[src/rtl/ram_ip_pkg.sv]
// Shared defaults and word/address types for the ram_ip single-port RAM.
package ram_ip_pkg;

  localparam int ADDR_W_DEF = 8;
  localparam int DATA_W_DEF = 8;
  localparam int DEPTH_DEF  = 256;

  typedef logic [ADDR_W_DEF-1:0] addr_t;
  typedef logic [DATA_W_DEF-1:0] data_t;

endpackage

[src/rtl/ram_ip_array.sv]
// Storage array: async clear of every word, rising-edge write, combinational word read.
module ram_ip_array
  import ram_ip_pkg::*;
#(
  parameter int ADDR_W = ADDR_W_DEF,
  parameter int DATA_W = DATA_W_DEF,
  parameter int DEPTH  = 2**ADDR_W
) (
  input  logic              clk,
  input  logic              rst_n,
  input  logic [ADDR_W-1:0] addr,
  input  logic [DATA_W-1:0] wr_data,
  input  logic              write_en,
  output logic [DATA_W-1:0] rd_word
);

  logic [DATA_W-1:0] mem_r [DEPTH];

  // Word storage: reset clears all words; X/Z on write_en never writes.
  always_ff @(posedge clk or negedge rst_n) begin
    if (!rst_n) begin
      for (int i = 0; i < DEPTH; i++) begin
        mem_r[i] <= {DATA_W{1'b0}};
      end
    end else if (write_en == 1'b1) begin
      mem_r[addr] <= wr_data;
    end else begin
      mem_r[addr] <= mem_r[addr];
    end
  end

  assign rd_word = mem_r[addr];

endmodule

[src/rtl/ram_ip_core.sv]
// Single-port RAM top; RAM_IP_RDREG_EN selects a 1-cycle registered read port,
// otherwise rd_data is a zero-latency combinational read of the addressed word.
module ram_ip_core
  import ram_ip_pkg::*;
#(
  parameter int ADDR_W = ADDR_W_DEF,
  parameter int DATA_W = DATA_W_DEF,
  parameter int DEPTH  = 2**ADDR_W
) (
  input  logic              clk,
  input  logic              rst_n,
  input  logic [ADDR_W-1:0] addr,
  input  logic [DATA_W-1:0] wr_data,
  input  logic              write_en,
  output logic [DATA_W-1:0] rd_data
);

  logic [DATA_W-1:0] mem_word_s;

  ram_ip_array #(
    .ADDR_W (ADDR_W),
    .DATA_W (DATA_W),
    .DEPTH  (DEPTH)
  ) u_array (
    .clk      (clk),
    .rst_n    (rst_n),
    .addr     (addr),
    .wr_data  (wr_data),
    .write_en (write_en),
    .rd_word  (mem_word_s)
  );

`ifdef RAM_IP_RDREG_EN
  logic [DATA_W-1:0] rd_data_r;

  // Read register samples the pre-edge word, giving read-before-write on a same-address write.
  always_ff @(posedge clk or negedge rst_n) begin
    if (!rst_n) begin
      rd_data_r <= {DATA_W{1'b0}};
    end else begin
      rd_data_r <= mem_word_s;
    end
  end

  assign rd_data = rd_data_r;
`else
  assign rd_data = mem_word_s;
`endif

endmodule

[config.mk]
export PLATFORM = asap7
export DESIGN_NAME = ram_ip_core
export DESIGN_NICKNAME = d
export VERILOG_FILES = /design/src/rtl/ram_ip_pkg.sv /design/src/rtl/ram_ip_array.sv /design/src/rtl/ram_ip_core.sv
export SDC_FILE = /design/constraint.sdc
export NUM_CORES = 2
export LEC_CHECK = 0
export BUFFER_PORTS_ARGS = -buffer_cell BUFx2_ASAP7_75t_R
export CELL_PAD_IN_SITES_DETAIL_PLACEMENT = 0
export CELL_PAD_IN_SITES_GLOBAL_PLACEMENT = 2
export CORE_MARGIN = 1
export CORE_UTILIZATION = 45
export CORNER = WC
export CTS_CLUSTER_DIAMETER = 20
export DETAILED_ROUTE_END_ITERATION = 10
export GPL_TIMING_DRIVEN = 0
export PLACE_DENSITY_LB_ADDON = 0.1
export SLEW_MARGIN = 30
export SYNTH_ARGS = -nofsm -noshare
export SYNTH_HDL_FRONTEND = slang
export SYNTH_HIERARCHICAL = 1
export SYNTH_MINIMUM_KEEP_SIZE = 0
export SYNTH_SLANG_ARGS = --single-unit
[constraint.sdc]
# times in ps, capacitances in fF
create_clock -name clk -period 1180 [get_ports clk]
set_input_delay 118 -clock clk [delete_from_list [all_inputs] [get_ports clk]]
set_output_delay 118 -clock clk [all_outputs]
set_load 2 [all_outputs]
==> flow_summary_export.csv <==
group,metric,value,unit
synth,synthArstFlopShare,100,%
floorplanning,die_y,60.8,µm
timing,final-max-slew-violation-count,0,
final_layout,multiInputGateArea,668,µm²
synth,yosys.area.top_type,"DFFASRHQNx1",
job,drv_cap,0,
placed_design,dp_slack,22.2,ps
drt,avgViaCountPerCell,8.66,
drt,drtIter0Drc,3855,
floorplanning,rows,217,
timing,finClkSkew,19.1,ps
final_layout,fill_cells,18000,
final_layout,antennaDiodeCount,0,
clock_tree,root_buffer,"BUFx16f",
final_layout,reg.largest.list,"u_array/mem_r x2048",
drt,wl,56400,µm
synth,syn-cell-area,1560,µm²
synth,yosysTopAreaCellShare,49.9,%
hold_path,hp-class,"input pin to async pin",
timing,max_freq,957,MHz
synth,yosys-top-cells-count,"AO21x1 (2128), NOR2x1 (2078), DFFASRHQNx1 (2048)",
final_layout,areaGrowthSynthToFinish,13.3,%
clock_tree,ctsHoldBuffers,3,
setup_path,reg2reg_from,"u_array/mem_r[256]",
clock_tree,post-cts-setup-buffers,0,
global_routing,grt_pass1_vias,98200,
setup_path,worstSetupEndpointType,"primary output",
clock_tree,cts_tree,"built",
clock_tree,clockBufferDepth,4,
final_layout,regMostFlops,"u_array/mem_r",
global_routing,grt_pass1_wl,75100,µm
global_routing,grt_use_total,17.7,%
setup_path,crit_fanout,10,
power_and_ir_drop,ir_worst_vdd,0.00191,V
timing,rsz0062_at_grt,"false",
final_layout,layout.nets,13200,
clock_tree,cts.clk_slew.worst_paths,19,ps
timing,whs,33.5,ps
placed_design,finalWeightedCongestion,0.675,
synth,post-synth-top-count-cell,"AO21x1",
clock_tree,htreeDepth,4,
power_and_ir_drop,fin_total_pwr,0.00462,W
status,outcome,"complete, no violations",
setup_path,startpoint_type,"input pin",
setup_path,critPathKind,"input pin to primary output",
final_layout,largest_register_ffs,2048,
placed_design,io_buffers,21,
timing,setup_ws,135,ps
floorplanning,fp.dieW,60.8,µm
final_layout,regArea,776,µm²
timing,worst_slew_pin_slew,229,ps
floorplanning,core,3440,µm²
global_routing,gr-total-overflow,0,
synth,yosysSeqAreaShare,49.9,%
placed_design,place_hpwl,42500,µm
clock_tree,clk_latency,173,ps
timing,slew_headroom,28.5,%
floorplanning,io-pin-count,27,
synth,synth_area_per_cell,0.143,µm²
synth,synth.distinct_cells,28,
timing,setup-tns-final,0,ps
drt,ant_nets,0,
clock_tree,numCtsBuffers,135,
drt,drc,0,
drt,wl_per_cell,4.06,µm
synth,yosys_most_used_dff,"DFFASRHQNx1",
final_layout,final_core_util,51.2,%
setup_path,cp-startpoint,"addr[1]",
timing,hold_viol_final,0,
synth,yosysWarnings,33,
synth,synthCells,10900,
power_and_ir_drop,pwr_density_cell,2620,nW/µm²
drt,num_vias,120000,
final_layout,drive_above_1_share,21.9,%
floorplanning,initial_utilization,45.2,%
synth,ys_ff_latch,2048,
setup_path,crit_arrival,927,ps
timing,period_needed,1045,ps
synth,synthTopCellsByArea,"DFFASRHQNx1 (50%), AO21x1 (12%), NOR2x1 (12%), OA211x2 (6.2%), NAND2x1 (4.5%)",
floorplanning,die_area,3700,µm²
timing,setup_viol,0,
clock_tree,cts.sinks,2048,
global_routing,grt_max_degree,53,
setup_path,crit_required,1062,ps
timing,fin_crit_sh,88.5,%
power_and_ir_drop,power_leakage,16700,nW
drt,dr.pass1.iters,8,
[logic make-up (layout without fill, tap and decap cells)]
family                 count (synthesis)  after routing  share of synthesized area [%]
DFF                                 2048           2048                           49.9
AOI/OAI and AO/OA                   3512           3512                           23.1
buffers and inverters               1802           2140                           7.18
other                                  1           2048                        0.00281
and+or+nand+nor                     3508           3508                           19.8
[cell type report]
type / count / share of cell area, %
Clock buffer: 210 / 3.97
Inverter: 793 / 1.97
Tap cell: 653 / 1.08
Timing Repair Buffer: 101 / 1.43
Sequential cell: 2048 / 44.0
Multi-Input combinational cell: 7020 / 37.9
Clock inverter: 27 / 0.153
Buffer: 1009 / 4.37
Tie cell: 2048 / 5.08
[where the power goes]
group / switching, W / leakage, nW / total [W] / internal [W]
logic: 0.000517 / 9120 / 0.000988 / 0.000462
clock network: 0.000615 / 1580 / 0.00166 / 0.00104
registers: 0.000179 / 5970 / 0.00197 / 0.00179
[worst max-delay path: stages]
cell and delay [ps]:
BUFx3 49, INVx2 92, BUFx2 109, BUFx2 81
OA211x2 77, OA33x2 66, AOI21x1 41, OR4x1 66
AO31x2 60, NOR2x1 17, OR2x2 58, BUFx2 44
[through the flow]
| stage | std cells | area [µm²] |
|---|---|---|
| after detailed placement | 13700 | 1690 |
| after global placement | 13600 | 1670 |
| after global routing | 13900 | 1760 |
| after floorplan | 12900 | 1650 |
| final | 13900 | 1760 |
| after CTS | 13900 | 1760 |
[layer usage]
metal | wire length, µm | GRT usage, % | up-vias
M1 | - | - | 38700
M2 | 18200 | 38.9 | 70400
M3 | 27400 | 35.9 | 10400
M4 | 9000 | 8.53 | 827
M5 | 1630 | 3.36 | 50
M6 | 99 | 0.231 | 14
M7 | 68 | 0.134 | -
[cell usage in the layout, fill, tap and decap left out, drive strengths merged, types with 184 or more instances in the layout]
master        n
BUF        1320
AO21       2128
NOR2       2078
OA33        184
DFFASRHQN  2048
TIEHI      2048
AND2        271
OAI21       192
INV         819
NAND2       806
OA211       824
OR2         202
[final timing paths]
| path | slack, ps | cells after the start | to |
|---|---|---|---|
| min in group clk | 112 | 2 | u_array/mem_r[1961] |
| worst min-delay path | 34 | 4 | u_array/mem_r[660] |
| max in group asynchronous | 462 | 13 | u_array/mem_r[1320] |
| worst max-delay path | 135 | 12 | rd_data[0] |
| worst max register to register | 361 | 10 | u_array/mem_r[496] |
| worst min register to register | 112 | 2 | u_array/mem_r[1961] |
Note: power is estimated with default switching activity, not from simulation.
